$ cat config.mk
export PLATFORM = ihp-sg13g2
export DESIGN_NAME = vga_sync_rx
export DESIGN_NICKNAME = d
export VERILOG_FILES = /design/src/rtl/vga_sync_rx.sv
export SDC_FILE = /design/constraint.sdc
export NUM_CORES = 1
export LEC_CHECK = 0
export BUFFER_PORTS_ARGS = -buffer_cell sg13g2_buf_2
export CAP_MARGIN = 30
export CORE_AREA = 18 18 115 118
export DETAILED_ROUTE_END_ITERATION = 8
export DIE_AREA = 0 0 133 136
export PLACE_DENSITY = 0.8
export SKIP_CTS_REPAIR_TIMING = 1
export SYNTH_ARGS = -nofsm -noshare
export SYNTH_HDL_FRONTEND = slang
export SYNTH_SLANG_ARGS = --single-unit
$ cat constraint.sdc
create_clock -name CLK25 -period 2.15 [get_ports CLK25]
set_input_delay 0.215 -clock CLK25 [delete_from_list [all_inputs] [get_ports CLK25]]
set_output_delay 0.215 -clock CLK25 [all_outputs]
set_load 0.05 [all_outputs]
$ cat src/rtl/vga_sync_rx.sv
// VGA timing recovery: rebuilds x/y, active video and lock status from the h_sync/v_sync pair.
// Define VGA_RX_MEASURE_EN to build the line-length / frame-height measurement; otherwise both read 0.
//
// state   | meaning
// SEARCH  | not aligned, waiting for a v_sync fall; errors ignored
// ACQUIRE | aligned, counting clean frames toward lock
// LOCKED  | stable timing, active/frame_start enabled
module vga_sync_rx #(
   parameter int H_TOTAL     = 800,
   parameter int H_ACTIVE    = 640,
   parameter int H_FALL      = 655,
   parameter int V_TOTAL     = 525,
   parameter int V_ACTIVE    = 480,
   parameter int V_FALL      = 489,
   parameter int LOCK_FRAMES = 2
) (
   input  logic       CLK25,
   input  logic       Reset,
   input  logic       h_sync,
   input  logic       v_sync,
   output logic [9:0] rx_x,
   output logic [9:0] rx_y,
   output logic       active,
   output logic       frame_start,
   output logic       locked,
   output logic [7:0] err_cnt,
   output logic [9:0] line_len,
   output logic [9:0] frame_lines
);

   localparam logic [9:0]  X_LAST = 10'(H_TOTAL - 1);
   localparam logic [9:0]  Y_LAST = 10'(V_TOTAL - 1);
   localparam logic [9:0]  X_FALL = 10'(H_FALL);
   localparam logic [9:0]  Y_FALL = 10'(V_FALL);
   localparam logic [9:0]  X_ACT  = 10'(H_ACTIVE);
   localparam logic [9:0]  Y_ACT  = 10'(V_ACTIVE);
   localparam logic [10:0] TO_LIM = 11'(2 * H_TOTAL);
   localparam logic [3:0]  LOCK_N = 4'(LOCK_FRAMES);

   typedef enum logic [1:0] {SEARCH, ACQUIRE, LOCKED} state_t;

   state_t      state, state_nx;
   logic        h_q, v_q;
   logic        hfall, vfall;
   logic        x_wrap;
   logic [9:0]  x_pred, y_pred, x_nx, y_nx;
   logic [10:0] to_cnt;
   logic        h_err, v_err, to_err, any_err;
   logic [3:0]  good, good_nx;
   logic [7:0]  err_nx;

   always_comb begin
      hfall  = h_q & ~h_sync;
      vfall  = v_q & ~v_sync;
      x_wrap = (rx_x == X_LAST);
      x_pred = x_wrap ? 10'd0 : rx_x + 10'd1;
      if (x_wrap)
         y_pred = (rx_y == Y_LAST) ? 10'd0 : rx_y + 10'd1;
      else
         y_pred = rx_y;
      x_nx    = hfall ? X_FALL : x_pred;
      y_nx    = vfall ? Y_FALL : y_pred;
      h_err   = hfall && (x_pred != X_FALL);
      v_err   = vfall && (y_pred != Y_FALL);
      // Fires once, on the cycle the counter would step onto the limit.
      to_err  = !hfall && (to_cnt == TO_LIM - 11'd1);
      any_err = h_err | v_err | to_err;

      state_nx = state;
      good_nx  = good;
      err_nx   = err_cnt;
      case (state)
         SEARCH: begin
            if (vfall) begin
               state_nx = ACQUIRE;
               good_nx  = 4'd0;
            end
         end
         ACQUIRE: begin
            if (any_err) begin
               state_nx = SEARCH;
               good_nx  = 4'd0;
               err_nx   = (err_cnt == 8'hff) ? err_cnt : err_cnt + 8'd1;
            end else if (vfall) begin
               good_nx = good + 4'd1;
               if (good_nx == LOCK_N)
                  state_nx = LOCKED;
            end
         end
         LOCKED: begin
            if (any_err) begin
               state_nx = SEARCH;
               good_nx  = 4'd0;
               err_nx   = (err_cnt == 8'hff) ? err_cnt : err_cnt + 8'd1;
            end
         end
         default: begin
            state_nx = SEARCH;
            good_nx  = 4'd0;
         end
      endcase
   end

   always_ff @(posedge CLK25 or posedge Reset) begin
      if (Reset) begin
         state       <= SEARCH;
         h_q         <= 1'b1;
         v_q         <= 1'b1;
         rx_x        <= 10'd0;
         rx_y        <= 10'd0;
         to_cnt      <= 11'd0;
         good        <= 4'd0;
         err_cnt     <= 8'd0;
         locked      <= 1'b0;
         active      <= 1'b0;
         frame_start <= 1'b0;
      end else begin
         state       <= state_nx;
         h_q         <= h_sync;
         v_q         <= v_sync;
         rx_x        <= x_nx;
         rx_y        <= y_nx;
         good        <= good_nx;
         err_cnt     <= err_nx;
         if (hfall)
            to_cnt <= 11'd0;
         else if (to_cnt != TO_LIM)
            to_cnt <= to_cnt + 11'd1;
         // Outputs are built from next-state values so they line up with rx_x/rx_y.
         locked      <= (state_nx == LOCKED);
         active      <= (state_nx == LOCKED) && (x_nx < X_ACT) && (y_nx < Y_ACT);
         frame_start <= (state_nx == LOCKED) && (x_nx == 10'd0) && (y_nx == 10'd0);
      end
   end

`ifdef VGA_RX_MEASURE_EN
   logic [9:0] per_cnt, ln_cnt;

   always_ff @(posedge CLK25 or posedge Reset) begin
      if (Reset) begin
         per_cnt     <= 10'd0;
         ln_cnt      <= 10'd0;
         line_len    <= 10'd0;
         frame_lines <= 10'd0;
      end else begin
         if (hfall) begin
            per_cnt  <= 10'd0;
            line_len <= per_cnt + 10'd1;
         end else begin
            per_cnt  <= per_cnt + 10'd1;
         end
         if (vfall) begin
            ln_cnt      <= 10'd0;
            frame_lines <= ln_cnt;
         end else if (hfall) begin
            ln_cnt      <= ln_cnt + 10'd1;
         end
      end
   end
`else
   assign line_len    = 10'd0;
   assign frame_lines = 10'd0;
`endif

endmodule

$ cat ihp-sg13g2_excerpts/config.mk
# Excerpt of ihp-sg13g2/config.mk
# The design's config.mk overrides what is set with ?=.
export DONT_USE_CELLS += \
sg13g2_lgcp_1 \
sg13g2_sighold \
sg13g2_slgcp_1 \
sg13g2_dfrbp_2
export IO_PLACER_V ?= Metal2
export IO_PLACER_H ?= Metal3
export MIN_ROUTING_LAYER    ?= Metal2
export MAX_ROUTING_LAYER    ?= Metal5
$ cat ihp-sg13g2_excerpts/tech.lef
# Excerpt of ihp-sg13g2/lef/sg13g2_tech.lef
LAYER Metal1
  TYPE ROUTING ;
  DIRECTION HORIZONTAL ;
  PITCH 0.42 ;
  WIDTH 0.16 ;
END Metal1
LAYER Metal2
  TYPE ROUTING ;
  DIRECTION VERTICAL ;
  PITCH 0.48 ;
  WIDTH 0.20 ;
END Metal2
LAYER Metal3
  TYPE ROUTING ;
  DIRECTION HORIZONTAL ;
  PITCH 0.42 ;
  WIDTH 0.20 ;
END Metal3
LAYER Metal4
  TYPE ROUTING ;
  DIRECTION VERTICAL ;
  PITCH 0.48 ;
  WIDTH 0.20 ;
END Metal4
LAYER Metal5
  TYPE ROUTING ;
  DIRECTION HORIZONTAL ;
  PITCH 0.42 ;
  WIDTH 0.20 ;
END Metal5
# Excerpt of ihp-sg13g2/lef/sg13g2_stdcell.lef
SITE CoreSite
  CLASS CORE ;
  SIZE 0.48 BY 3.78 ;
END CoreSite
$ cat ihp-sg13g2_excerpts/setRC.tcl
# Excerpt of ihp-sg13g2/setRC.tcl
# Resistance in kohm and capacitance in pF, per um of wire. Final timing uses extracted values instead.
set_layer_rc -layer Metal2 -resistance 2.53519E-03 -capacitance 1.69121E-04
set_layer_rc -layer Metal3 -resistance 1.54329E-03 -capacitance 1.82832E-04
set_layer_rc -layer Metal4 -resistance 6.31424E-04 -capacitance 1.66454E-04
set_layer_rc -layer Metal5 -resistance 6.84051E-04 -capacitance 8.57431E-05
set_wire_rc -signal -resistance 2.07259E-03 -capacitance 1.73072E-04
set_wire_rc -clock -resistance 2.48603E-03 -capacitance 1.44812E-04
$ cat ihp-sg13g2_excerpts/cells.lib
/* Excerpt of the cell library that the flow read, with its values unchanged. Cells: for some kinds
   of gate, the type with the most instances after synthesis of run 1. Some cells of the worst setup
   path after synthesis of run 1 are included. Delay tables are given for some arcs of that path,
   cut to the rows and columns near its slews and loads. Where several tables fit an arc's edges,
   the slowest sets its delay; tables that set no delay on this path are left out. The other tables
   are samples, cut to their first index points. Everything else is left out. */
/* ihp-sg13g2/lib/sg13g2_stdcell_typ_1p20V_25C.lib */
library (sg13g2_stdcell_typ_1p20V_25C) {
  delay_model : table_lookup;
  capacitive_load_unit (1,pf);
  leakage_power_unit : "1pW";
  time_unit : "1ns";
  voltage_unit : "1V";
  nom_temperature : 25;
  nom_voltage : 1.2;
  operating_conditions (sg13g2_stdcell_typ_1p20V_25C) {
    process : 1;
    temperature : 25;
    voltage : 1.2;
  }
  power_lut_template (POWER_7x7ds1) {
    variable_1 : input_transition_time;
    variable_2 : total_output_net_capacitance;
  }
  lu_table_template (TIMING_DELAY_7x7ds1) {
    variable_1 : input_net_transition;
    variable_2 : total_output_net_capacitance;
  }
  power_lut_template (passive_POWER_7x1ds1) {
    variable_1 : input_transition_time;
  }
  cell (sg13g2_a221oi_1) {
    area : 14.5152;
    pin (Y) {
      direction : "output";
      function : "!((A1*A2)+(B1*B2)+C1)";
      timing () {
        related_pin : "B1";
        timing_sense : negative_unate;
        timing_type : combinational;
        when : "(A1 * !A2 * B2 * !C1)";
        cell_rise (TIMING_DELAY_7x7ds1) {
          index_1 ("0.0186, 0.0966");
          index_2 ("0.001, 0.0234");
          values ( \
            "0.0954356, 0.296232", \
            "0.122105, 0.32595" \
          );
        }
      }
    }
    pin (A1) {
      direction : "input";
      capacitance : 0.00296655;
    }
    pin (A2) {
      direction : "input";
      capacitance : 0.00300247;
    }
    pin (B1) {
      direction : "input";
      capacitance : 0.00292453;
    }
    pin (B2) {
      direction : "input";
      capacitance : 0.00302059;
    }
    pin (C1) {
      direction : "input";
      capacitance : 0.0028559;
    }
  }
  cell (sg13g2_and4_1) {
    area : 14.5152;
    pin (X) {
      direction : "output";
      function : "(A*B*C*D)";
      timing () {
        related_pin : "B";
        timing_sense : positive_unate;
        timing_type : combinational;
        cell_rise (TIMING_DELAY_7x7ds1) {
          index_1 ("0.174, 0.3294, 0.6408");
          index_2 ("0.001, 0.0234");
          values ( \
            "0.18056, 0.26552", \
            "0.217087, 0.304998", \
            "0.270831, 0.3647" \
          );
        }
      }
    }
    pin (A) {
      direction : "input";
      capacitance : 0.00236977;
    }
    pin (B) {
      direction : "input";
      capacitance : 0.00249579;
    }
    pin (C) {
      direction : "input";
      capacitance : 0.00249119;
    }
    pin (D) {
      direction : "input";
      capacitance : 0.00249915;
    }
  }
  cell (sg13g2_buf_8) {
    area : 23.5872;
    pin (X) {
      direction : "output";
      function : "A";
      timing () {
        related_pin : "A";
        timing_sense : positive_unate;
        timing_type : combinational;
        cell_rise (TIMING_DELAY_7x7ds1) {
          index_1 ("0.0186, 0.0966");
          index_2 ("0.001, 0.1872");
          values ( \
            "0.0558704, 0.128711", \
            "0.0936785, 0.167695" \
          );
        }
      }
    }
    pin (A) {
      direction : "input";
      capacitance : 0.00856578;
    }
  }
  cell (sg13g2_dfrbpq_1) {
    area : 48.9888;
    cell_leakage_power : 510.516;
    pin (Q) {
      direction : "output";
      function : "IQ";
      timing () {
        related_pin : "CLK";
        timing_sense : non_unate;
        timing_type : rising_edge;
        cell_rise (TIMING_DELAY_7x7ds1) {
          index_1 ("0.0186, 0.0966");
          index_2 ("0.0648, 0.108, 0.18");
          values ( \
            "0.336742, 0.456284, 0.655461", \
            "0.374646, 0.494267, 0.693571" \
          );
        }
      }
    }
    pin (CLK) {
      direction : "input";
      capacitance : 0.00276968;
      internal_power () {
        rise_power (passive_POWER_7x1ds1) {
          index_1 ("0.0186, 0.0966, 0.174");
          values ( \
            "0.0110468, 0.0106605, 0.0106869" \
          );
        }
      }
    }
    pin (D) {
      direction : "input";
      capacitance : 0.00141962;
    }
    pin (RESET_B) {
      direction : "input";
      capacitance : 0.00508666;
    }
    ff (IQ,IQN) {
      clear : "RESET_B'";
      clocked_on : "CLK";
      next_state : "D";
    }
  }
  cell (sg13g2_nand2_1) {
    area : 7.2576;
    cell_leakage_power : 81.2456;
    pin (Y) {
      direction : "output";
      function : "!(A*B)";
      internal_power () {
        related_pin : "B";
        rise_power (POWER_7x7ds1) {
          index_1 ("0.0186, 0.0966");
          index_2 ("0.001, 0.0234");
          values ( \
            "0.00191815, 0.00206323", \
            "0.00176814, 0.00192937" \
          );
        }
      }
    }
    pin (A) {
      direction : "input";
      capacitance : 0.00288593;
    }
    pin (B) {
      direction : "input";
      capacitance : 0.00297812;
    }
  }
  cell (sg13g2_nand4_1) {
    area : 10.8864;
    pin (Y) {
      direction : "output";
      function : "!(A*B*C*D)";
      timing () {
        related_pin : "D";
        timing_sense : negative_unate;
        timing_type : combinational;
        cell_fall (TIMING_DELAY_7x7ds1) {
          index_1 ("0.174, 0.3294");
          index_2 ("0.001, 0.0234");
          values ( \
            "0.1265, 0.313436", \
            "0.15249, 0.354015" \
          );
        }
      }
    }
    pin (A) {
      direction : "input";
      capacitance : 0.00287103;
    }
    pin (B) {
      direction : "input";
      capacitance : 0.00301034;
    }
    pin (C) {
      direction : "input";
      capacitance : 0.00302907;
    }
    pin (D) {
      direction : "input";
      capacitance : 0.00299934;
    }
  }
  cell (sg13g2_nor2_1) {
    area : 7.2576;
    cell_leakage_power : 82.9235;
    pin (Y) {
      direction : "output";
      function : "!(A+B)";
    }
    pin (A) {
      direction : "input";
      capacitance : 0.00304068;
    }
    pin (B) {
      direction : "input";
      capacitance : 0.00291906;
    }
  }
  cell (sg13g2_nor4_2) {
    area : 21.7728;
    pin (Y) {
      direction : "output";
      function : "!(A+B+C+D)";
      timing () {
        related_pin : "A";
        timing_sense : negative_unate;
        timing_type : combinational;
        cell_rise (TIMING_DELAY_7x7ds1) {
          index_1 ("0.0186, 0.0966, 0.174");
          index_2 ("0.001, 0.0468");
          values ( \
            "0.111204, 0.386114", \
            "0.13666, 0.41212", \
            "0.153314, 0.431654" \
          );
        }
      }
    }
    pin (A) {
      direction : "input";
      capacitance : 0.00575888;
    }
    pin (B) {
      direction : "input";
      capacitance : 0.00571716;
    }
    pin (C) {
      direction : "input";
      capacitance : 0.00567206;
    }
    pin (D) {
      direction : "input";
      capacitance : 0.00553397;
    }
  }
  cell (sg13g2_xnor2_1) {
    area : 14.5152;
    pin (Y) {
      direction : "output";
      function : "!(A^B)";
      timing () {
        related_pin : "B";
        timing_sense : positive_unate;
        timing_type : combinational;
        when : "A";
        cell_fall (TIMING_DELAY_7x7ds1) {
          index_1 ("0.0966, 0.174");
          index_2 ("0.001, 0.0234");
          values ( \
            "0.103958, 0.197621", \
            "0.124748, 0.219568" \
          );
        }
      }
    }
    pin (A) {
      direction : "input";
      capacitance : 0.00562179;
    }
    pin (B) {
      direction : "input";
      capacitance : 0.00508831;
    }
  }
}
# After elaboration in Yosys (flattened, before gate mapping)
# Cells that the tools add are included.
dict set report op_classes {
  addsub 5
  magnitude_cmp 2
  eq_ne 14
  muxes 18
  bitwise_logic 7
  n_reduce_logical 15
}
# op count
set ops {}
lappend ops {{2-to-1 mux 10 bit} 5}
lappend ops {{2-to-1 mux 11 bit} 2}
lappend ops {{adder 10 x 1 -> 10 bit (second input constant)} 2}
lappend ops {{equality test 10 bit (second input constant)} 2}
lappend ops {{logical NOT 10 bit} 2}
lappend ops {{2-to-1 mux 4 bit} 4}
lappend ops {{one-hot mux 4 bit (3 select lines)} 1}
lappend ops {{adder 11 x 1 -> 11 bit (second input constant)} 1}
lappend ops {{equality test 11 bit (second input constant)} 1}
lappend ops {{!= test 11 bit (second input constant)} 1}
lappend ops {{less-than comparator 10 bit (second input constant)} 1}
lappend ops {{less-than comparator 10 x 9 -> 1 bit (second input constant)} 1}
lappend ops {{2-to-1 mux 2 bit} 5}
lappend ops {{!= test 10 bit (second input constant)} 1}
lappend ops {{!= test 10 x 9 -> 1 bit (second input constant)} 1}
lappend ops {{adder 8 x 1 -> 8 bit (second input constant)} 1}
lappend ops {{equality test 8 bit (second input constant)} 1}
lappend ops {{logical AND 1 bit} 7}
lappend ops {{one-hot mux 2 bit (3 select lines)} 1}
lappend ops {{AND reduction 3 bit} 2}
lappend ops {{adder 4 x 1 -> 4 bit (second input constant)} 1}
lappend ops {{equality test 2 bit (second input constant)} 2}
lappend ops {{equality test 4 x 2 -> 1 bit (second input constant)} 1}
lappend ops {{!= test 2 bit (second input constant)} 2}
lappend ops {{9 further kinds} 13}
dict set report totals {
  reg_bits 50
  in_bits 4
  output_inout_bits 51
  word_cells 72
}

# Depth between registers and ports, before layout
# Gate-level depths: netlist of run 1.
dict set report logic_depth {
  ltp_word 12
  ltp_mapped 9
}

# Worst setup path after synthesis of run 1
# No wires, ideal clock.
dict set report synth_path {
  path_type {reg-to-reg}
  startpoint {register rx_x[1]}
  endpoint {register err_cnt[3]}
  setup_ps 130
  t_arrival_ps 1802
  required_ps 2020
  slack_ps 219
  stages_incl_launch_ff 10
  n_path_buf 1
  period_less_slack_ps 1931
  path_cell_list {dfrbpq_1 and4_1 buf_8 nand2_2 nor4_2 xnor2_1 nor4_2 a221oi_1 nand4_1 xnor2_1}
}
dict set report synth_between {
  elab_chain_len 7
  elab_cells_between_ends 11
  cone_classes {1 x add/sub; 3 x eq/ne; 2 x mux; 2 x bitwise; 3 x reduce/logical}
}
# element line
set synth_lines {}
lappend synth_lines {{start, declared} 21} ;# output logic [9:0] rx_x,
lappend synth_lines {{start signal, assigned} 121} ;# rx_x <= x_nx;
lappend synth_lines {{adder 10 x 1 -> 10 bit / equality test 10 bit (equally long branches)} {56, 55}}
lappend synth_lines {{2-to-1 mux 10 bit, on equally long branches} {56, 57}}
lappend synth_lines {{!= test 10 bit / != test 10 x 9 -> 1 bit (equally long branches)} {63, 64}}
lappend synth_lines {{logical AND 1 bit, on equally long branches} {63, 64}}
lappend synth_lines {{bitwise OR 1 bit (*) (2 in series)} 67} ;# any_err = h_err | v_err | to_err;
lappend synth_lines {{AND reduction 3 bit (no line) (*)} --}
lappend synth_lines {{end signal, assigned} 124} ;# err_cnt <= err_nx;
lappend synth_lines {{end, declared} 26} ;# output logic [7:0] err_cnt,
# Every way passes the cells marked *; elsewhere a longest branch is shown, timed or not.
# A chain may end at the register's enable or synchronous reset.

# Worst setup path in the final report of run 1
dict set report layout_path {
  startpoint {register rx_x[5]}
  endpoint {register good[0]}
}
dict set report layout_between {
  elab_chain_len 8
  elab_cells_between_ends 15
  cone_classes {1 x add/sub; 5 x eq/ne; 4 x mux; 2 x bitwise; 3 x reduce/logical}
}
# element line
set layout_lines {}
lappend layout_lines {{adder 10 x 1 -> 10 bit / equality test 10 bit (equally long branches)} {56, 55}}
lappend layout_lines {{2-to-1 mux 10 bit, on equally long branches} {56, 57}}
lappend layout_lines {{!= test 10 bit / != test 10 x 9 -> 1 bit (equally long branches)} {63, 64}}
lappend layout_lines {{logical AND 1 bit, on equally long branches} {63, 64}}
lappend layout_lines {{bitwise OR 1 bit (*) (2 in series)} 67}
lappend layout_lines {{!= test 3 bit (no line) (tied with other cells)} --}
lappend layout_lines {{AND reduction 3 bit (no line) / one-hot mux 4 bit (3 select lines) (equally long branches)} --}
lappend layout_lines {{end signal, assigned} 123} ;# good <= good_nx;
lappend layout_lines {{end, declared} 49} ;# logic [3:0] good, good_nx;
# Marks and branches as above.

# The excerpt's cells in the synthesized netlist of run 1
# cell_type count total_area_um2
set synth_cells_by_type {}
lappend synth_cells_by_type {dfrbpq_1 49 2400.5}
lappend synth_cells_by_type {nand2_1 34 246.8}
lappend synth_cells_by_type {nor2_1 33 239.5}
lappend synth_cells_by_type {xnor2_1 17 246.8}
lappend synth_cells_by_type {nand4_1 11 119.8}
lappend synth_cells_by_type {and4_1 9 130.6}
lappend synth_cells_by_type {a221oi_1 4 58.1}
lappend synth_cells_by_type {nor4_2 2 43.5}
lappend synth_cells_by_type {buf_8 1 23.6}
lappend synth_cells_by_type {{types not in the excerpt (24)} 173 1620.2}
lappend synth_cells_by_type {{all cells} 333 5129.2}

# Cell delays on the worst setup path before layout of run 1
# No wires, ideal clock.
dict set report synth_path_start {
  path_type {reg-to-reg}
  launch_clk_at_ns 0.0000
}
# cell_type arc edge_in_out in_slew_ns fanout load_cap_pF cell_delay_ns
set synth_path_arcs {}
lappend synth_path_arcs {dfrbpq_1 {CLK to Q} {rise to rise} 0.0000 7 0.0666 0.3326}
lappend synth_path_arcs {and4_1 {B to X} {rise to rise} 0.2762 1 0.0087 0.2345}
lappend synth_path_arcs {buf_8 {A to X} {rise to rise} 0.0664 5 0.0208 0.0869}
lappend synth_path_arcs {nand2_2 {B to Y} {rise to fall} 0.0261 8 0.0267 0.0924}
lappend synth_path_arcs {nor4_2 {A to Y} {fall to rise} 0.0960 6 0.0218 0.2617}
lappend synth_path_arcs {xnor2_1 {B to Y} {rise to rise} 0.2463 1 0.0057 0.1505}
lappend synth_path_arcs {nor4_2 {C to Y} {rise to fall} 0.1127 6 0.0174 0.0866}
lappend synth_path_arcs {a221oi_1 {B1 to Y} {fall to rise} 0.0607 5 0.0176 0.2601}
lappend synth_path_arcs {nand4_1 {D to Y} {rise to fall} 0.2861 1 0.0051 0.1811}
lappend synth_path_arcs {xnor2_1 {B to Y} {fall to fall} 0.1317 1 0.0014 0.1152}
dict set report synth_capture {
  t_arrival_ns 1.8016
  required_ns 2.0204
  slack_ns 0.2188
}

==> results.sh, run 1 <==
export IMPL_grt_max_degree=9
export IMPL_fillCellCount=528
export IMPL_arrival_ns=2.10
export IMPL_cts_num_sinks=49
export IMPL_final_common_cell="dfrbpq_1"
export IMPL_combPwrFrac_pct=20.4
export IMPL_place_congestion=0.4983
export IMPL_cts_buffers=9
export IMPL_finalSetupViolCount=0
export IMPL_fp_dieW_microns=133
export IMPL_final_cell_mix="dfrbpq_1 (49), buf_2 (35), nand2_1 (34)"
export IMPL_peakVddDrop_v=0.003647
export IMPL_rsz0062_at_grt="yes"
export IMPL_n_antenna_cell=0
export IMPL_wl_metal3_microns=3838
export IMPL_path_common_cell="nand4_1"
export IMPL_drt_iter0_drc=182
export IMPL_tritoncts="built"
export IMPL_viasPerCell=6.051
export IMPL_register_area_sq_um=2400
export IMPL_fmax_mhz=504.9
export IMPL_status="finished, final reports clean"
export IMPL_p_per_area_nw_per_um2=416.1
export IMPL_nets=390
export IMPL_cp_num_buf_inv=1
export IMPL_first_pass_iters=4
export IMPL_n_tap_cell=0
export IMPL_synth_top_area_share_pct=46.80
export IMPL_pwr_share_clk_pct=15.7
export IMPL_die_area_sq_um=18090
export IMPL_cpPeakStageDelay_ns=0.29
export IMPL_yosysWarnings=1
export IMPL_portBuffers=34
export IMPL_yosys_area_top_type="dfrbpq_1"
export IMPL_fin_cells=391
export IMPL_wl_per_cell_microns=22.88
export IMPL_fp_coreArea_sq_um=9482
export IMPL_crit_path_top_delay_cell="nor4_1"
export IMPL_post_route_period_util_pct=92.12
export IMPL_syn_area_per_cell_sq_um=15.40
export IMPL_p_leak_uw=0.2614
export IMPL_p_total_uw=2350
export IMPL_cp_top_family="simple AND/OR/NAND/NOR gates"
export IMPL_io_pins=55
export IMPL_required_ns=2.27
export IMPL_clockRootBuffer="buf_4"
export IMPL_p_seq_share_pct=63.9
export IMPL_place_inst=373
export IMPL_dr_wl_metal4_microns=237
export IMPL_cp_end_kind="flop"
export IMPL_grt_use_total_pct=6.996
export IMPL_synthFlopType="dfrbpq_1"
export IMPL_syn_inst=333
export IMPL_p_int_uw=1721
export IMPL_dr_total_vias=2366
export IMPL_metal2_length_microns=4864
export IMPL_synthTopCellsByArea="dfrbpq_1 (47%), nand2_1 (4.8%), xnor2_1 (4.8%), nor2_1 (4.7%), buf_1 (4.0%)"
export IMPL_yosysSeqAreaShare_pct=46.80
export IMPL_post_synth_instance_area_sq_um=5129
export IMPL_drive_gt1_share_pct=12.53
export IMPL_finClkSkew_ns=0.004927
export IMPL_initial_utilization_pct=54.09
export IMPL_synth_seq_cells=49
export IMPL_worstPathCellList="nor2_2 > nand4_1 > buf_1 > nor4_1 > o21ai_1 > nor4_2 > nand4_1 > nor3_1 > a21o_1"
export IMPL_critPathMaxFanout=7
export IMPL_relSlewSlack_pct=86.65
export IMPL_worstSetupPathType="reg -> reg"
export IMPL_drv_fanout=0
export IMPL_grt_pass1_wl_microns=14260
export IMPL_overflow=0
export IMPL_clock_latency_ns=0.23
export IMPL_num_rows=26
export IMPL_worst_pin_slew_ns=0.3347
export IMPL_maxCapViolCount=0
export IMPL_synth_distinct_cells=33
export IMPL_totalWireLength_microns=8947
export IMPL_final_hold_viol_count=0
export IMPL_dp_slack_ns=0.1663
export IMPL_route_antenna_remaining_nets=0
export IMPL_cts_buffer_depth=2
export IMPL_syn_to_final_growth_pct=10.12
export IMPL_multi_input_area_sq_um=2393
export IMPL_min_period_ns=1.981
export IMPL_p_sw_share_pct=26.79
export IMPL_hp_class="in -> reg"
export IMPL_drcViolationCount=0
export IMPL_layout_setup_ws_ns=0.1695
export IMPL_fp_dieH_microns=136
export IMPL_p_sw_uw=629.6
export IMPL_antenna_found_initial=0
export IMPL_grt_pass1_vias=2355
export IMPL_critPathLaunchType="flop"
export IMPL_slew_viol_final=0
export IMPL_dpl_hpwl_microns=6985
export IMPL_htreeDepth=3
export IMPL_clkTransAtPathRegs_ns=0.05
-- state kept, by name, indices dropped and copies added (netlist names) --
name         count
active           1
err_cnt          8
frame_start      1
good             4
h_q              1
locked           1
rx_x            10
rx_y            10
state            1
to_cnt          11
v_q              1
-- cells in the mapped netlist (7+ instances only) --
| cell type | count |
|---|---|
| inv_1 | 17 |
| nand2b_1 | 7 |
| buf_1 | 28 |
| nor2_1 | 33 |
| nor3_1 | 15 |
| nand4_1 | 11 |
| o21ai_1 | 11 |
| nand3_1 | 12 |
| a21oi_1 | 16 |
| and2_1 | 9 |
| dfrbpq_1 | 49 |
| xnor2_1 | 17 |
| and4_1 | 9 |
| nor4_1 | 8 |
| xor2_1 | 10 |
| nor2b_1 | 7 |
| nand2_1 | 34 |
-- kinds of logic (layout without fill, tap and decap cells) --
| logic type | after synthesis | in the layout | share of synthesized area, % |
|---|---|---|---|
| other cells | 1 | 20 | 0.1415 |
| compound gates | 39 | 39 | 7.816 |
| xor+xnor | 27 | 27 | 7.641 |
| simple gates | 169 | 169 | 30.85 |
| flops | 49 | 49 | 46.80 |
| buf+inv | 47 | 86 | 6.403 |
| mux | 1 | 1 | 0.3537 |
-- per-stage QoR --
stage	TNS [ns]	hold WS [ns]	cell area (sq um)	utilization (%)
floorplan	0	0.2658	5267	-
global placement	0	0.2910	5463	57.62
detailed placement	0	0.2924	5463	57.62
CTS	0	0.08597	5632	59.40
global route	-0.05619	0.07651	5648	59.57
finish	0	0.09671	5648	59.57
-- layer usage --
metal | vias up | share of wire (%) | global-route usage, %
Metal1 | 1248 | - | -
Metal2 | 1063 | 54 | 18.69
Metal3 | 53 | 43 | 10.46
Metal4 | 2 | 2.6 | 0
Metal5 | - | 0.078 | 0
-- power by group through the flow --
| stage | logic [uW] | registers (uW) | clock network [uW] |
|---|---|---|---|
| 2_1_floorplan | 270 | 1610 | 0 |
| 6_report | 479 | 1500 | 370 |
| 4_1_cts | 480 | 1500 | 380 |
| 3_5_place_dp | 478 | 1520 | 0 |
| 3_3_place_gp | 472 | 1510 | 0 |
| 5_1_grt | 518 | 1520 | 419 |
-- area by class of cell --
type / count / area share, %
tie: 20 / 2.570
multi-input combinational: 236 / 42.37
inverter: 17 / 1.638
timing repair buffer: 53 / 7.934
clock buffer: 9 / 2.313
sequential: 49 / 42.50
clock inverter: 7 / 0.6746
-- worst paths after layout --
path | cells after the start | end | slack, ns | startpoint
max in group asynchronous | 4 | frame_start$_DFF_PP0_ | 1.27 | Reset
max reg2reg | 9 | good[0]$_DFFE_PP0P_ | 0.17 | rx_x[5]$_DFF_PP0_
min | 2 | h_q$_DFF_PP1_ | 0.1 | h_sync
min in group asynchronous | 2 | to_cnt[2]$_DFFE_PP0P_ | 0.33 | Reset
min reg2reg | 1 | err_cnt[3]$_DFFE_PP0P_ | 0.30 | err_cnt[3]$_DFFE_PP0P_
max | 9 | good[0]$_DFFE_PP0P_ | 0.17 | rx_x[5]$_DFF_PP0_
-- worst register-to-register path, stage delays in order (launching register included) --
cell and delay, ns:
dfrbpq_1 0.24, nor2_2 0.12, nand4_1 0.12, buf_1 0.16
nor4_1 0.29, o21ai_1 0.13, nor4_2 0.28, nand4_1 0.29
nor3_1 0.13, a21o_1 0.10
(Power assumes the default switching activity.)
==> run 2, diff against run 1 <==
PLACE_DENSITY = 0.87   (was 0.8)
==> results.sh, run 2 (synthesized netlist as in run 1, its figures left out) <==
export IMPL_finClkSkew_ns=0.006328
export IMPL_tritoncts="built"
export IMPL_largestRegisters="to_cnt (11), rx_x (10), rx_y (10)"
export IMPL_worstPathCellList="inv_1 > nand4_1 > nor4_1 > o21ai_1 > nor4_2 > nand4_1 > nor3_1 > a21o_1"
export IMPL_viasPerCell=6.246
export IMPL_use_metal2_pct=19.34
export IMPL_wl_metal3_microns=3918
export IMPL_slew_viol_final=0
export IMPL_dpl_hpwl_microns=7022
export IMPL_fp_coreArea_sq_um=9482
export IMPL_drive_gt1_share_pct=12.66
export IMPL_clockRootBuffer="buf_4"
export IMPL_clkTransAtPathRegs_ns=0.05
export IMPL_htreeDepth=3
export IMPL_initial_utilization_pct=54.09
export IMPL_min_period_ns=2.001
export IMPL_path_common_cell="nand4_1"
export IMPL_critPathMaxFanout=7
export IMPL_die_area_sq_um=18090
export IMPL_cpPeakStageDelay_ns=0.32
export IMPL_nets=394
export IMPL_dp_slack_ns=0.1505
export IMPL_wl_per_cell_microns=23.14
export IMPL_largest_register="to_cnt"
export IMPL_grt_pass1_vias=2380
export IMPL_fmax_mhz=499.7
export IMPL_drcViolationCount=0
export IMPL_antenna_found_initial=0
export IMPL_route_antenna_remaining_nets=0
export IMPL_hp_class="in -> reg"
export IMPL_layout_setup_ws_ns=0.1489
export IMPL_portBuffers=34
export IMPL_p_leak_uw=0.2585
export IMPL_cts_buffers=9
export IMPL_n_antenna_cell=0
export IMPL_place_inst=375
export IMPL_fin_cells=395
export IMPL_drt_iter0_drc=134
export IMPL_p_per_area_nw_per_um2=414.7
export IMPL_n_tap_cell=0
export IMPL_status="finished, final reports clean"
export IMPL_final_cell_mix="dfrbpq_1 (49), buf_2 (35), nand2_1 (34)"
export IMPL_grtUsagemetal3_pct=10.50
export IMPL_maxCapViolCount=0
export IMPL_final_hold_viol_count=0
export IMPL_peakVddDrop_v=0.006004
export IMPL_dr_total_vias=2467
export IMPL_grt_use_total_pct=7.167
export IMPL_largest_reg_flops=11
export IMPL_post_route_period_util_pct=93.07
export IMPL_first_pass_iters=4
export IMPL_fp_dieW_microns=133
export IMPL_worst_pin_slew_ns=0.3393
export IMPL_cts_num_sinks=49
export IMPL_busiest_layer="Metal2"
export IMPL_multi_input_area_sq_um=2393
export IMPL_totalWireLength_microns=9141
export IMPL_cts_buffer_depth=2
export IMPL_cp_end_kind="flop"
export IMPL_required_ns=2.27
export IMPL_fillCellCount=524
export IMPL_dr_wl_metal4_microns=417
export IMPL_arrival_ns=2.12
export IMPL_place_congestion=0.5202
export IMPL_io_pins=55
export IMPL_crit_path_top_delay_cell="nor4_1"
export IMPL_syn_to_final_growth_pct=10.82
export IMPL_grt_max_degree=9
export IMPL_finalSetupViolCount=0
export IMPL_register_area_sq_um=2400
export IMPL_grt_pass1_wl_microns=14590
export IMPL_worstSetupPathType="reg -> reg"
export IMPL_overflow=0
export IMPL_critPathLaunchType="flop"
export IMPL_metal2_length_microns=4742
export IMPL_clock_latency_ns=0.23
export IMPL_grt_use_metal4_pct=0.1084
export IMPL_fp_dieH_microns=136
export IMPL_drv_fanout=0
export IMPL_final_common_cell="dfrbpq_1"
export IMPL_relSlewSlack_pct=86.47
export IMPL_num_rows=26
[run 2: report_power, final]
part	internal [uW]	switching, uW
logic	168	319
registers	1390	111
clock network	164	202
total	1730	632
[run 2: cell type report]
| cell class | count | area share (%) |
|---|---|---|
| Inverter | 17 | 1.628 |
| Multi-Input combinational cell | 236 | 42.10 |
| Clock buffer | 9 | 2.298 |
| Timing Repair Buffer | 57 | 8.522 |
| Clock inverter | 7 | 0.6703 |
| Tie cell | 20 | 2.553 |
| Sequential cell | 49 | 42.23 |
[run 2: layer usage]
metal	part of all wire (%)	up-vias
Metal5	0.68	-
Metal4	4.6	5
Metal3	43	80
Metal2	52	1129
Metal1	-	1253
[run 2: worst paths after layout]
path,cells after the start,to,from,slack [ns]
max in group asynchronous,4,rx_y[7]$_DFF_PP0_,Reset,1.29
worst min-delay path,2,h_q$_DFF_PP1_,h_sync,0.1
worst max-delay path,8,good[0]$_DFFE_PP0P_,rx_x[7]$_DFF_PP0_,0.15
min in group asynchronous,2,err_cnt[0]$_DFFE_PP0P_,Reset,0.31
worst min register to register,1,err_cnt[3]$_DFFE_PP0P_,err_cnt[3]$_DFFE_PP0P_,0.30
worst max register to register,8,good[0]$_DFFE_PP0P_,rx_x[7]$_DFF_PP0_,0.15
[run 2: critical path, delay by kind of cell (launching register included)]
kind,cells,cell delay [ns]
AOI/OAI and AO/OA,2,0.24
buffers and inverters,1,0.11
DFF,1,0.24
and+or+nand+nor,5,1.29
[run 2: metrics by stage]
step	util (%)	total power [uW]	cell area, sq um	hold slack [ns]	TNS, ns
finish	59.95	2357	5685	0.09995	0
global route	59.95	2455	5685	0.07599	-0.008221
CTS	59.55	2359	5646	0.08677	0
detailed placement	57.77	1996	5478	0.2919	0
global placement	57.77	1983	5478	0.2882	0
floorplan	-	1884	5267	0.2658	0
